`src/rtl/seq_chunk_adder.sv`:
```
`default_nettype none
// ============================================================================
//  Module   : seq_chunk_adder
//  Purpose  : Multi-cycle adder/subtractor. WIDTH-bit operands are summed
//             CHUNK bits per clock, with a registered carry between chunks.
//             Reports unsigned carry-out and signed overflow, and uses a
//             start/busy/done handshake.
//  Ports    : clk    - rising-edge clock
//             rst_n  - asynchronous active-low reset
//             start  - operation request, sampled in IDLE or DONE
//             sub    - 0: a+b, 1: a-b (sampled with start)
//             a, b   - WIDTH-bit operands (sampled with start)
//             busy   - operation in progress
//             done   - one-cycle pulse, sum/cout/ovf freshly valid
//             sum    - WIDTH-bit result, held until the next completion
//             cout   - carry out of the MSB (for sub: 1 = no borrow)
//             ovf    - signed overflow
//  Revision : 1.0 - initial release
// ============================================================================
module seq_chunk_adder #(
    parameter int WIDTH = 16,
    parameter int CHUNK = 4      // WIDTH must be a multiple of CHUNK
) (
    input  logic             clk,
    input  logic             rst_n,
    input  logic             start,
    input  logic             sub,
    input  logic [WIDTH-1:0] a,
    input  logic [WIDTH-1:0] b,
    output logic             busy,
    output logic             done,
    output logic [WIDTH-1:0] sum,
    output logic             cout,
    output logic             ovf
);

    localparam int NCHUNK = WIDTH / CHUNK;
    localparam int IDXW   = (NCHUNK > 1) ? $clog2(NCHUNK) : 1;

    localparam logic [IDXW-1:0] c_last = IDXW'(NCHUNK - 1);

    localparam logic [1:0] c_st_idle = 2'd0;
    localparam logic [1:0] c_st_run  = 2'd1;
    localparam logic [1:0] c_st_done = 2'd2;

    logic [1:0]       r_state;
    logic [WIDTH-1:0] r_opa;
    logic [WIDTH-1:0] r_opb;
    logic [WIDTH-1:0] r_res;
    logic             r_carry;
    logic [IDXW-1:0]  r_idx;
    logic [WIDTH-1:0] r_sum;
    logic             r_cout;
    logic             r_ovf;

    int               w_base;
    logic [CHUNK-1:0] w_a_chk;
    logic [CHUNK-1:0] w_b_chk;
    logic [CHUNK-1:0] w_s;
    logic             w_c;
    logic             w_c_msb;
    logic             w_last;
    logic [WIDTH-1:0] w_res_next;

    assign w_base  = int'(r_idx) * CHUNK;
    assign w_a_chk = r_opa[w_base +: CHUNK];
    assign w_b_chk = r_opb[w_base +: CHUNK];
    assign w_last  = (r_idx == c_last);

    // One chunk of ripple addition, one bit wider to expose the carry.
    assign {w_c, w_s} = {1'b0, w_a_chk} + {1'b0, w_b_chk} + {{CHUNK{1'b0}}, r_carry};

    // Carry into the top bit of the chunk, recovered from the sum bit:
    // s = a ^ b ^ cin  =>  cin = s ^ a ^ b. On the last chunk this is the
    // carry into the word MSB; it also covers CHUNK = 1 (cin = r_carry).
    assign w_c_msb = w_s[CHUNK-1] ^ w_a_chk[CHUNK-1] ^ w_b_chk[CHUNK-1];

    always_comb begin
        w_res_next                   = r_res;
        w_res_next[w_base +: CHUNK]  = w_s;
    end

    always_ff @(posedge clk or negedge rst_n) begin
        if (!rst_n) begin
            r_state <= c_st_idle;
            r_opa   <= '0;
            r_opb   <= '0;
            r_res   <= '0;
            r_carry <= 1'b0;
            r_idx   <= '0;
            r_sum   <= '0;
            r_cout  <= 1'b0;
            r_ovf   <= 1'b0;
        end else begin
            case (r_state)
                c_st_idle, c_st_done: begin
                    if (start) begin
                        // Subtract as a + ~b + 1: the +1 rides in on the carry.
                        r_opa   <= a;
                        r_opb   <= sub ? ~b : b;
                        r_carry <= sub;
                        r_idx   <= '0;
                        r_state <= c_st_run;
                    end else begin
                        r_state <= c_st_idle;
                    end
                end
                c_st_run: begin
                    r_res   <= w_res_next;
                    r_carry <= w_c;
                    r_idx   <= r_idx + 1'b1;
                    if (w_last) begin
                        r_sum   <= w_res_next;
                        r_cout  <= w_c;
                        r_ovf   <= w_c ^ w_c_msb;
                        r_state <= c_st_done;
                    end
                end
                default: r_state <= c_st_idle;
            endcase
        end
    end

    assign busy = (r_state == c_st_run);
    assign done = (r_state == c_st_done);
    assign sum  = r_sum;
    assign cout = r_cout;
    assign ovf  = r_ovf;

endmodule
`default_nettype wire
```
`config.mk`:
```
export PLATFORM = ihp-sg13g2
export DESIGN_NAME = seq_chunk_adder
export DESIGN_NICKNAME = d
export VERILOG_FILES = /design/src/rtl/seq_chunk_adder.sv
export SDC_FILE = /design/constraint.sdc
export NUM_CORES = 1
export LEC_CHECK = 0
export ABC_CLOCK_PERIOD_IN_PS = 1800
export BUFFER_PORTS_ARGS = -buffer_cell sg13g2_buf_2
export CELL_PAD_IN_SITES_DETAIL_PLACEMENT = 1
export CELL_PAD_IN_SITES_GLOBAL_PLACEMENT = 2
export CORE_ASPECT_RATIO = 2
export CORE_MARGIN = 25
export CORE_UTILIZATION = 27
export CTS_BUF_LIST = sg13g2_buf_4
export CTS_CLUSTER_SIZE = 8
export DETAILED_ROUTE_END_ITERATION = 16
export PLACE_DENSITY = 0.68
export SYNTH_ARGS = -nofsm -noshare
export SYNTH_HDL_FRONTEND = slang
export SYNTH_SLANG_ARGS = --single-unit
```
`constraint.sdc`:
```
create_clock -name clk -period 1.8 [get_ports clk]
set_input_delay 0.09 -clock clk [delete_from_list [all_inputs] [get_ports clk]]
set_output_delay 0.09 -clock clk [all_outputs]
set_load 0.005 [all_outputs]
```
After elaboration in Yosys (flattened, before gate mapping)

Index checks and enable logic that the tools add are counted.

Memory bits (read-only): 0
Register bits after elaboration: 71
Output and inout port bits: 20
Input port bits: 36
Logic and storage cells: 41
Latch bits: 0
RAM bits: 0
Memories: 0

Reductions and logical operators: 6
Shift-type cells: 4
Magnitude comparators: 0
Mux-type cells: 9
Bitwise gates (word level): 4
Equal/unequal tests: 5
$mul: 0
Add/sub/neg operators: 4
Div/mod/pow operators: 0

Operators with widths:

| kind                                                                    | count |
|---|---|
| 4-bit negator with 33-bit output                                        | 1 |
| 4-bit by 33-bit variable shift with 16-bit output, first input constant | 1 |
| 4-bit by 33-bit indexed part select with 16-bit output                  | 1 |
| 16-bit by 5-bit indexed part select with 4-bit output                   | 2 |
| 16-bit bitwise mux                                                      | 1 |
| 16-bit 2-to-1 mux                                                       | 1 |
| 16-bit inverter                                                         | 1 |
| 2-bit case mux with 2 select lines                                      | 2 |
| 2-bit AND reduction                                                     | 3 |
| 4-bit by 4-bit adder with 5-bit output                                  | 1 |
| 5-bit by 1-bit adder with 5-bit output                                  | 1 |
| 2-bit == test, second input constant                                    | 2 |
| 2-bit 2-to-1 mux                                                        | 2 |
| 1-bit XOR                                                               | 3 |
| 2-bit by 1-bit adder with 2-bit output, second input constant           | 1 |
| 2-bit by 1-bit == test with 1-bit output, second input constant         | 1 |
| 2-bit zero test                                                         | 1 |
| 1-bit 2-to-1 mux                                                        | 2 |
| 2-bit by 1-bit != test with 1-bit output, second input constant         | 1 |
| 2-bit != test, second input constant                                    | 1 |
| 1-bit case mux with 2 select lines                                      | 1 |
| 2-bit nonzero test                                                      | 1 |
| 2-bit OR reduction                                                      | 1 |

Depth between registers and ports, before layout

Gate-level depths: netlist of the first run.

Depth in word-level cells: 6
Mapped depth: 8
Gate-level depth less buffers: 7

Least setup slack after synthesis of the first run

No wires, ideal clock.

Kind: reg-to-reg
Start point: register r_idx[0]
End point: register r_res[7]
Arrival: 1.122 ns
Data required time: 1.678 ns
Clock period less this slack: 1.244 ns
Library setup time: 0.122 ns
Buffers on the path: 2
Cell stages (with the launch flop): 8
Path slack: 0.556 ns
Cell sequence: dfrbpq_1 buf_16 mux4_1 o21ai_1 a221oi_1 buf_4 or4_1 nand3_1

Longest elaborated chain between the ends: 5
Elaborated cells on any way between the ends: 8
Those cells by class: 3 x add/sub; 4 x shift; 1 x mux

RTL lines:

| element                                                                         | RTL line | RTL |
|---|---|---|
| from (decl)                                                                     | 51       | `logic [IDXW-1:0] r_idx;` |
| from (signal assigned)                                                          | 111      | `r_idx <= r_idx + 1'b1;` |
| 16-bit by 5-bit indexed part select with 4-bit output, on equally long branches | 66, 67   |  |
| 4-bit by 4-bit adder with 5-bit output                                          | 71       | `assign {w_c, w_s} = {1'b0, w_a_chk} + {1'b0, w_b_chk} + {{CHUNK{1'b0}}, r_carry};` |
| 5-bit by 1-bit adder with 5-bit output                                          | 71       |  |
| 4-bit by 33-bit indexed part select with 16-bit output                          | 80       | `w_res_next[w_base +: CHUNK] = w_s;` |
| 16-bit bitwise mux (*)                                                          | 80       |  |
| to (signal assigned)                                                            | 109      | `r_res <= w_res_next;` |
| to (decl)                                                                       | 49       | `logic [WIDTH-1:0] r_res;` |

Every way passes the cells marked *; elsewhere a longest branch is shown, timed or not.
A chain may end at the register's enable or synchronous reset.

Final worst setup path of the first run

Ends and elaborated chain as after synthesis.

==> impl_results.md, run 1 <==
- Status: complete, but fails checks
- Violated checks: max-fanout violations
- Max-slew headroom: 0.856
- TritonCTS clock tree: done
- Final hold viol count: 0
- # fillers: 1448
- Tap cells: 0
- Fin crit period: 1.64 ns
- Largest stage delay, worst path: 0.39 ns
- Initial Utilization: 0.276
- CP required: 1.97 ns
- GRT Total Usage: 0.0424
- Routed WL: 11.6 mm
- Core ar.: 21000 µm²
- Largest net degree at the start of global routing: 17
- Routability cong.: 0.492
- Synth warnings: 1
- Crit path launch type: flip-flop
- Drt wl/cell: 29.7 µm
- TritonCTS sink count: 67
- Critical-path maximum fanout: 8
- Pre-CTS setup slack: 0.0978 ns
- Antenna violations before repair: 0
- Worst ir drop on vdd: 6.01 mV
- Drt pass-1 iters: 4
- Ant diodes: 0
- Slowest stage cell, crit path: dfrbpq_1
- Max-fanout violation count: 1
- Avg Inst Size Synth: 22.4 µm²
- CTS buffer count: 17
- Post-Syn Nets: 295
- Max Root-Sink Buffers: 2
- First-pass GRT wire length: 17.9 mm
- CTS H-tree lvls: 4
- Worst setup margin: 0.163 ns
- R2R Path End: r_res[7]
- Flops & latches, synth: 67
- Hold path start: b[8]
- Hold worst-path end: r_opb[8]
- Multi-input gate area: 2260 µm²
- Vias in the first global route: 2540
- WS Path Type: flip-flop to flip-flop
- Clk slew on worst S/H paths: 0.04 ns
- Leakage power: 881 nW
- # port buffers: 55
- Register-to-Register Path Depth: 6
- R2R Path Start: r_idx[0]
- Clock Tree Root: buf_4
- Worst hold path class: input pin to flip-flop
- Gr ovfl total: 0
- FMAX: 0.611 GHz
- Initial detailed-routing violation count: 97
- Row count: 54
- Most common cell after layout, fill and taps aside: dfrbpq_1
- Share of layout cells above drive strength 1: 0.191
- DP HPWL: 9.42 mm
- Worst reg-to-reg setup slack: 0.16 ns
- Sequential area share after synthesis: 0.566
- Full die area: 39500 µm²
- Max_cap viols: 0
- Main flop type after synthesis: dfrbpq_1
- Vias/cell: 5.72
- Vias post-DR: 2244
- RSZ-0062 raised after global routing: false
- Tightest Pin Transition: 0.361 ns
- Reg area: 3280 µm²
- Drt drc: 0
- Worst-Skew Late Latency: 0.29 ns
- PwrDens: 899 nW/µm²
- Fin Setup TNS: 0 ns
- DIE HEIGHT: 257 µm
- Cell count of the worst hold path: 3
- # setup viols final: 0
- Die width: 154 µm
- Routed Antenna Nets: 0
- I/O Pins: 56
- Tcrit/Tclk final: 0.909
- Crit path DAT: 1.81 ns
- Post-Route Utilization: 0.339
- Cells after Synth: 259
- Cell Area, Synth: 5800 µm²
- Critical Path End Type: flip-flop
- Area Overhead vs Synth: 22.7%
- Nets: 417
- Final Max Slew Viols: 0
- Synth unique cells: 27
- Max Clock Skew: 0.00697 ns
- Crit-path cells: buf_1, mux4_1, xnor2_1, buf_1, nand3_1, nand3_1
- Most frequent cells in the layout: dfrbpq_1, buf_2, mux2_1
[report_power, final]
part,switching [mW],internal [mW]
Clock,0.365,0.365
Combinational,1.16,1.17
Sequential,0.296,3.03
[stage by stage]
step	hold slack, ns	power, mW	instance area, µm²	std cells
floorplan	0.187	4.95	5800	259
global placement	0.273	5.60	6340	333
detailed placement	0.276	5.66	6340	333
CTS	0.000485	6.45	7060	388
global route	0.00445	6.81	7110	392
finish	0.0267	6.39	7110	392
[flip-flops by register name, summed over array words and instances, names as in the netlist]
name and cells:
r_state 2, r_idx 2, sum 16, ovf 1
r_opa 16, cout 1, r_res 12, r_carry 1
r_opb 16
[repair_timing]
action                                 4_1_cts  5_1_grt
setup endpoints to repair                    0        4
resized for setup                            0        0
endpoints found under the hold margin       25        2
hold buffers                                25        2
setup buffers                                0        2
[logic make-up after synthesis]
family	Yosys count	share of synthesized area
flops	67	0.566
mux	48	0.178
simple gates	62	0.0914
xor+xnor	24	0.0601
buf+inv	23	0.0444
compound gates	35	0.0601
[per-layer routing]
| layer | GRT usage | routed length, µm | vias to the layer above |
|---|---|---|---|
| Metal5 | 0 | 0 | - |
| Metal3 | 0.0606 | 4640 | 12 |
| Metal1 | - | - | 1232 |
| Metal4 | 0 | 99 | 0 |
| Metal2 | 0.116 | 6910 | 1000 |
[worst max-delay path, delay by kind of cell (launching register included)]
| family | cells | cell delay (ns) |
|---|---|---|
| flops | 1 | 0.39 |
| buf+inv | 2 | 0.38 |
| mux | 1 | 0.33 |
| xor+xnor | 1 | 0.29 |
| simple gates | 2 | 0.14 |
[cell type report]
cell class,count,area share
Sequential cell,67,0.462
Multi-Input combinational cell,169,0.317
Timing Repair Buffer,120,0.172
Clock buffer,17,0.0347
Clock inverter,13,0.00995
Inverter,6,0.00459
[worst max-delay path by stage]
stage | start | to | slack [ns]
6_report | r_idx[0] | r_res[7] | 0.16
3_3_place_gp | r_idx[0] | sum[15] | 0.13
5_1_grt | r_idx[0] | sum[14] | 0.05
4_1_cts | r_idx[0] | sum[15] | 0.08
3_5_place_dp | r_idx[0] | r_res[3] | 0.1
2_1_floorplan | r_idx[0] | r_res[7] | 0.56
[synth_stat cells, types with 3 or more instances]
cell type	n	area, µm²
nor3_1	4	36.3
nand2_1	22	160
xnor2_1	22	319
dfrbpq_1	67	3280
nor2_1	9	65.3
a22oi_1	4	43.4
o21ai_1	23	209
inv_1	6	32.7
buf_4	3	43.5
a21o_1	5	63.5
nand3_1	10	90.7
mux2_1	40	726
mux4_1	8	305
buf_1	10	72.6
nand2b_1	5	45.4
No activity file was read; power rests on OpenSTA's default activity.
==> run 2: changes to the inputs <==
--- a/config.mk
+++ b/config.mk
@@ -5,7 +5,7 @@
 export SDC_FILE = /design/constraint.sdc
 export NUM_CORES = 1
 export LEC_CHECK = 0
-export ABC_CLOCK_PERIOD_IN_PS = 1800
+export ABC_CLOCK_PERIOD_IN_PS = 2100
 export BUFFER_PORTS_ARGS = -buffer_cell sg13g2_buf_2
 export CELL_PAD_IN_SITES_DETAIL_PLACEMENT = 1
 export CELL_PAD_IN_SITES_GLOBAL_PLACEMENT = 2
==> constraint.sdc (replaced) <==
create_clock -name clk -period 2.1 [get_ports clk]
set_input_delay 0.105 -clock clk [delete_from_list [all_inputs] [get_ports clk]]
set_output_delay 0.105 -clock clk [all_outputs]
set_load 0.005 [all_outputs]
==> impl_results.md, run 2 (same netlist as run 1, synthesis figures left out) <==
- GRT Total Usage: 0.0409 (was 0.0424)
- Drt drc: 0 (unchanged)
- RSZ-0062 raised after global routing: false (unchanged)
- Final Power: 5.40 mW (was 6.39 mW)
- PwrDens: 779 nW/µm² (was 899 nW/µm²)
- Row count: 54 (unchanged)
- Max_cap viols: 0 (unchanged)
- Routability cong.: 0.494 (was 0.492)
- Initial detailed-routing violation count: 94 (was 97)
- Tightest Pin Transition: 0.539 ns (was 0.361 ns)
- Worst ir drop on vdd: 5.75 mV (was 6.01 mV)
- Full die area: 39500 µm² (unchanged)
- Final instance count without filler cells: 377 (was 392)
- Clock Tree Root: buf_4 (unchanged)
- Vias in the first global route: 2365 (was 2540)
- Ant diodes: 0 (unchanged)
- Gr ovfl total: 0 (unchanged)
- Share of total power in the clock network: 0.116 (was 0.114)
- FMAX: 0.580 GHz (was 0.611 GHz)
- Max Root-Sink Buffers: 2 (unchanged)
- Tap cells: 0 (unchanged)
- CTS buffer count: 17 (unchanged)
- Routed Antenna Nets: 0 (unchanged)
- Crit. Startpoint: r_idx[0] (unchanged)
- Sequential fraction of design power: 0.529 (was 0.521)
- Switching power of the nets: 1.53 mW (was 1.82 mW)
- Sw Ratio: 0.283 (was 0.285)
- WS Path Type: flip-flop to flip-flop (unchanged)
- Antenna violations before repair: 0 (unchanged)
- Register-to-Register Path Depth: 7 (was 6)
- Pre-CTS setup slack: 0.396 ns (was 0.0978 ns)
- Worst hold path class: input pin to flip-flop (unchanged)
- Dpl cell area: 6290 µm² (was 6340 µm²)
- Crit path DAT: 1.90 ns (was 1.81 ns)
- Comb pwr share: 0.355 (was 0.365)
- Routed WL: 11.3 mm (was 11.6 mm)
- Core ar.: 21000 µm² (unchanged)
- TritonCTS sink count: 67 (unchanged)
- First-pass GRT wire length: 17.0 mm (was 17.9 mm)
- Max-fanout violation count: 1 (unchanged)
- Critical-path maximum fanout: 7 (was 8)
- DP HPWL: 9.27 mm (was 9.42 mm)
- Final hold viol count: 0 (unchanged)
- Nets: 402 (was 417)
- Largest net degree at the start of global routing: 17 (unchanged)
- Worst setup margin: 0.376 ns (was 0.163 ns)
- Worst reg-to-reg setup slack: 0.38 ns (was 0.16 ns)
- CTS H-tree lvls: 4 (unchanged)
- Most common cell after layout, fill and taps aside: dfrbpq_1 (unchanged)
- # port buffers: 55 (unchanged)
- Worst-Skew Late Latency: 0.29 ns (about the same)
- Final Max Slew Viols: 0 (unchanged)
- Clk slew on worst S/H paths: 0.05 ns (was 0.04 ns)
- Metal3 wire len: 4.59 mm (was 4.64 mm)
- Final Instance Area: 6930 µm² (was 7110 µm²)
- Fin crit period: 1.72 ns (was 1.64 ns)
- DIE HEIGHT: 257 µm (unchanged)
- Max Clock Skew: 0.00977 ns (was 0.00697 ns)
- Violated checks: max-fanout violations (unchanged)
- Vias/cell: 5.80 (was 5.72)
- Most frequent cells in the layout: dfrbpq_1, buf_2, mux2_1 (unchanged)
- P_int: 3.87 mW (was 4.57 mW)
- Critical Path End Type: flip-flop (unchanged)
- I/O Pins: 56 (unchanged)
- R2R Path End: sum[15] (was r_res[7])
- CP required: 2.27 ns (was 1.97 ns)
- TritonCTS clock tree: done (unchanged)
- Drt wl/cell: 30.1 µm (was 29.7 µm)
- Fin Setup TNS: 0 ns (unchanged)
- Drt pass-1 iters: 4 (unchanged)
- Worst setup path endpoint: sum[15] (was r_res[7])
- R2R Path Start: r_idx[0] (unchanged)
- Placed cell count: 327 (was 333)
- Metal4 WL: 172 µm (was 99 µm)
- Leakage power: 886 nW (was 881 nW)
- Resized cells post-CTS: 0 (unchanged)
- Area Overhead vs Synth: 19.6% (was 22.7%)
- Length of routed wiring on Metal2: 6.58 mm (was 6.91 mm)
- Status: complete, but fails checks (unchanged)
- Initial Utilization: 0.276 (unchanged)
- Vias post-DR: 2188 (was 2244)
- Die width: 154 µm (unchanged)
- # setup viols final: 0 (unchanged)
- Share of layout cells above drive strength 1: 0.194 (was 0.191)
- Hold path start: b[4] (was b[8])
- Max-slew headroom: 0.785 (was 0.856)
- Crit path launch type: flip-flop (unchanged)
- Tcrit/Tclk final: 0.821 (was 0.909)
[run 2: changes by cell type in the layout (fill, tap and decap cells not counted)]
cell and delta:
buf_2 -2, dlygate4sd3_1 -7, buf_1 -6
[run 2: worst min-delay path by stage]
stage	to	slack, ns	cells past startpoint
2_1_floorplan	cout	0.20	0
3_3_place_gp	r_opb[0]	0.28	2
3_5_place_dp	r_opb[9]	0.28	2
4_1_cts	r_opb[4]	0.002	3
5_1_grt	r_opa[7]	0.001	1
6_report	r_opb[4]	0.02	3
[run 2: power groups by stage]
| stage | clock network (mW) | logic, mW | registers, mW |
|---|---|---|---|
| after floorplan | 0 | 1.48 | 2.77 |
| after global placement | 0 | 1.89 | 2.89 |
| after detailed placement | 0 | 1.93 | 2.90 |
| after CTS | 0.652 | 1.95 | 2.88 |
| after global routing | 0.702 | 2.13 | 2.92 |
| final | 0.628 | 1.92 | 2.86 |
[run 2: what timing repair did]
item / CTS / global route
endpoints found under the hold margin: 15 / 5
setup buffers: 0 / 0
hold buffers: 15 / 5
[run 2: final cells by class]
| type | count | area, µm² |
|---|---|---|
| fillers | 1465 | 14000 |
| flip-flops and latches | 67 | 3280 |
| multi-input cells | 169 | 2260 |
| repair buffers | 105 | 1050 |
| clock buffers | 17 | 247 |
| clock inverters | 13 | 70.8 |
| inverters | 6 | 32.7 |
[run 2: worst max-delay path, stage by stage, from the launching register on]
cell	delay, ns
dfrbpq_1	0.35
buf_1	0.20
mux4_1	0.23
inv_1	0.05
a221oi_1	0.35
buf_1	0.21
mux2_1	0.18
nand2_1	0.03
[run 2: through the flow]
step | util | hold WS, ns
floorplan | - | 0.202
detailed placement | 0.300 | 0.280
global placement | 0.300 | 0.280
finish | 0.331 | 0.0217
global route | 0.331 | 0.00137
CTS | 0.327 | 0.00244
[run 2: routing by layer]
layer,global-route usage,part of all wire,vias to the layer above
Metal1,-,-,1209
Metal4,0.00104,0.015,0
Metal5,0,0,-
Metal3,0.0588,0.41,21
Metal2,0.110,0.58,958
==> run 3: changes to the inputs <==
--- a/config.mk
+++ b/config.mk
@@ -5,7 +5,8 @@
 export SDC_FILE = /design/constraint.sdc
 export NUM_CORES = 1
 export LEC_CHECK = 0
-export ABC_CLOCK_PERIOD_IN_PS = 2100
+export ABC_AREA = 1
+export ABC_CLOCK_PERIOD_IN_PS = 1600
 export BUFFER_PORTS_ARGS = -buffer_cell sg13g2_buf_2
 export CELL_PAD_IN_SITES_DETAIL_PLACEMENT = 1
 export CELL_PAD_IN_SITES_GLOBAL_PLACEMENT = 2
@@ -15,7 +16,7 @@
 export CTS_BUF_LIST = sg13g2_buf_4
 export CTS_CLUSTER_SIZE = 8
 export DETAILED_ROUTE_END_ITERATION = 16
-export PLACE_DENSITY = 0.68
+export PLACE_DENSITY = 0.72
 export SYNTH_ARGS = -nofsm -noshare
 export SYNTH_HDL_FRONTEND = slang
 export SYNTH_SLANG_ARGS = --single-unit
==> constraint.sdc (replaced) <==
create_clock -name clk -period 1.6 [get_ports clk]
set_input_delay 0.08 -clock clk [delete_from_list [all_inputs] [get_ports clk]]
set_output_delay 0.08 -clock clk [all_outputs]
set_load 0.005 [all_outputs]
==> impl_results.md, run 3 <==
- Status: complete, but fails checks (unchanged)
- Violated checks: max-fanout violations (unchanged)
- Metal3 wire len: 5.27 mm (was 4.59 mm)
- Drt drc: 0 (unchanged)
- TritonCTS sink count: 67 (unchanged)
- Routed Antenna Nets: 0 (unchanged)
- Largest net degree at the start of global routing: 17 (unchanged)
- WS Path Type: flip-flop to flip-flop (unchanged)
- Vias post-DR: 2783 (was 2188)
- WHS: 0.00552 ns (was 0.0217 ns)
- Die width: 154 µm (about the same)
- Vias in the first global route: 3021 (was 2365)
- Clock Tree Root: buf_4 (unchanged)
- Worst setup margin: 0.0547 ns (was 0.376 ns)
- DIE HEIGHT: 257 µm (about the same)
- Max Root-Sink Buffers: 2 (unchanged)
- Most frequent cells in the layout: dfrbpq_1, buf_2, a21oi_1 (was dfrbpq_1, buf_2, mux2_1)
- Worst-Skew Late Latency: 0.29 ns (about the same)
- Cell Area, Synth: 5800 µm² (about the same)
- Tightest Pin Transition: 0.248 ns (was 0.539 ns)
- # fillers: 1513 (was 1465)
- Fin crit period: 1.55 ns (was 1.72 ns)
- Post-Route Utilization: 0.355 (was 0.331)
- Post-synth top area share: 0.566 (about the same)
- Clk slew on worst S/H paths: 0.04 ns (was 0.05 ns)
- # setup viols final: 0 (unchanged)
- Tap cells: 0 (unchanged)
- Synth unique cells: 22 (was 27)
- Max Clock Skew: 0.00602 ns (was 0.00977 ns)
- Drt wl/cell: 26.0 µm (was 30.1 µm)
- Antenna violations before repair: 0 (unchanged)
- Row count: 54 (unchanged)
- Share of layout cells above drive strength 1: 0.212 (was 0.194)
- Final instance count without filler cells: 496 (was 377)
- Flops & latches, synth: 67 (unchanged)
- Initial detailed-routing violation count: 149 (was 94)
- Avg Inst Size Synth: 17.0 µm² (was 22.4 µm²)
- Cells after Synth: 341 (was 259)
- Area Overhead vs Synth: 28.5% (was 19.6%)
- GRT Total Usage: 0.0460 (was 0.0409)
- Vias/cell: 5.61 (was 5.80)
- Ant diodes: 0 (unchanged)
- Max_cap viols: 0 (unchanged)
- Nets: 521 (was 402)
- Max-fanout violation count: 1 (unchanged)
- Critical-path maximum fanout: 7 (unchanged)
- Routability cong.: 0.500 (was 0.494)
- CTS buffer count: 17 (unchanged)
- Final Max Slew Viols: 0 (unchanged)
- Sequential area share after synthesis: 0.566 (about the same)
- Crit path launch type: flip-flop (unchanged)
- Synth warnings: 1 (unchanged)
- Main flop type after synthesis: dfrbpq_1 (unchanged)
- Routed WL: 12.9 mm (was 11.3 mm)
- Cell with the most instances after synthesis: dfrbpq_1 (unchanged)
- Tcrit/Tclk final: 0.966 (was 0.821)
- Length of routed wiring on Metal2: 7.40 mm (was 6.58 mm)
- CP required: 1.77 ns (was 2.27 ns)
- FMAX: 0.647 GHz (was 0.580 GHz)
- Initial Utilization: 0.277 (was 0.276)
- Post-Syn Nets: 377 (was 295)
- Max-slew headroom: 0.901 (was 0.785)
- Crit path DAT: 1.72 ns (was 1.90 ns)
- Metal4 WL: 230 µm (was 172 µm)
- Core ar.: 21000 µm² (unchanged)
- # port buffers: 55 (unchanged)
- Placed cell count: 427 (was 327)
- Drt pass-1 iters: 4 (unchanged)
- Gr ovfl total: 0 (unchanged)
- Post-synth top cells: dfrbpq_1, a21oi_1, nor2_1 (was dfrbpq_1, mux2_1, o21ai_1)
- TritonCTS clock tree: done (unchanged)
- Critical Path End Type: flip-flop (unchanged)
- Synth top area cells: dfrbpq_1, a21oi_1, nor2_1 (was dfrbpq_1, mux2_1, xnor2_1)
- DP HPWL: 10.2 mm (was 9.27 mm)
- Pre-CTS setup slack: -0.0549 ns (was 0.396 ns)
- Largest area contributor in the netlist: dfrbpq_1 (unchanged)
- I/O Pins: 56 (unchanged)
- Full die area: 39500 µm² (about the same)
- Worst hold path class: input pin to flip-flop (unchanged)
- CTS H-tree lvls: 4 (unchanged)
- Final hold viol count: 0 (unchanged)
- First-pass GRT wire length: 20.0 mm (was 17.0 mm)
==> run 3: path summary, 6_finish.rpt <==
path | startpoint | endpoint | slack, ns | depth (start not counted)
worst max-delay path | r_idx[1] | r_res[11] | 0.05 | 14
worst min register to register | sum[13] | sum[13] | 0.30 | 2
min in group asynchronous | rst_n | r_opb[6] | 0.02 | 1
worst max register to register | r_idx[1] | r_res[11] | 0.05 | 14
worst min-delay path | b[9] | r_opb[9] | 0.006 | 3
max in group asynchronous | rst_n | sum[13] | 1.11 | 3
==> run 3: per-layer routing <==
layer	global-route usage	part of all wire	vias up
Metal1	-	-	1478
Metal2	0.125	0.57	1275
Metal3	0.0659	0.41	28
Metal4	0	0.018	2
Metal5	0	0.0016	-
==> run 3: cells by family (layout without fill, tap and decap cells) <==
group,Yosys count,count (layout),share of synthesized area
mux,13,13,0.0407
xor+xnor,21,21,0.0526
simple gates,131,131,0.180
compound gates,70,70,0.112
flops,67,67,0.566
buf+inv,39,194,0.0491
==> run 3: metrics by stage <==
step,setup TNS [ns],area (µm²)
floorplan,0,5800
global placement,0,6500
detailed placement,-0.189,6500
CTS,0,7320
global route,-0.0988,7450
finish,0,7450
==> run 3: layout make-up <==
type	instances	area [µm²]	area share
Sequential cell	67	3290	0.441
Multi-Input combinational cell	235	2280	0.306
Timing Repair Buffer	143	1450	0.195
Clock buffer	17	247	0.0331
Inverter	21	118	0.0158
Clock inverter	13	70.8	0.00950
==> run 3: worst max-delay path, stage by stage (launching register included) <==
cell and delay [ns]:
dfrbpq_2 0.23, buf_1 0.10, nor2_2 0.09, nand2_1 0.06, o21ai_1 0.06, nor2_2 0.10, xnor2_1 0.12, o21ai_1 0.10
buf_2 0.11, nand2_2 0.09, nand3_1 0.08, buf_4 0.11, nand3_1 0.08, nand3_1 0.05, nand2_1 0.05
==> run 3: repair_timing <==
action / CTS / global route
endpoints found under the hold margin: 30 / 1
setup buffers: 0 / 8
hold buffers: 30 / 1
endpoints found under the setup margin: 11 / 14
pin swaps: 2 / 8
gates resized for setup: 6 / 12
Power of run 3 is not shown: default switching activity piles up to over one toggle a cycle in this logic, so the estimate is an artifact.
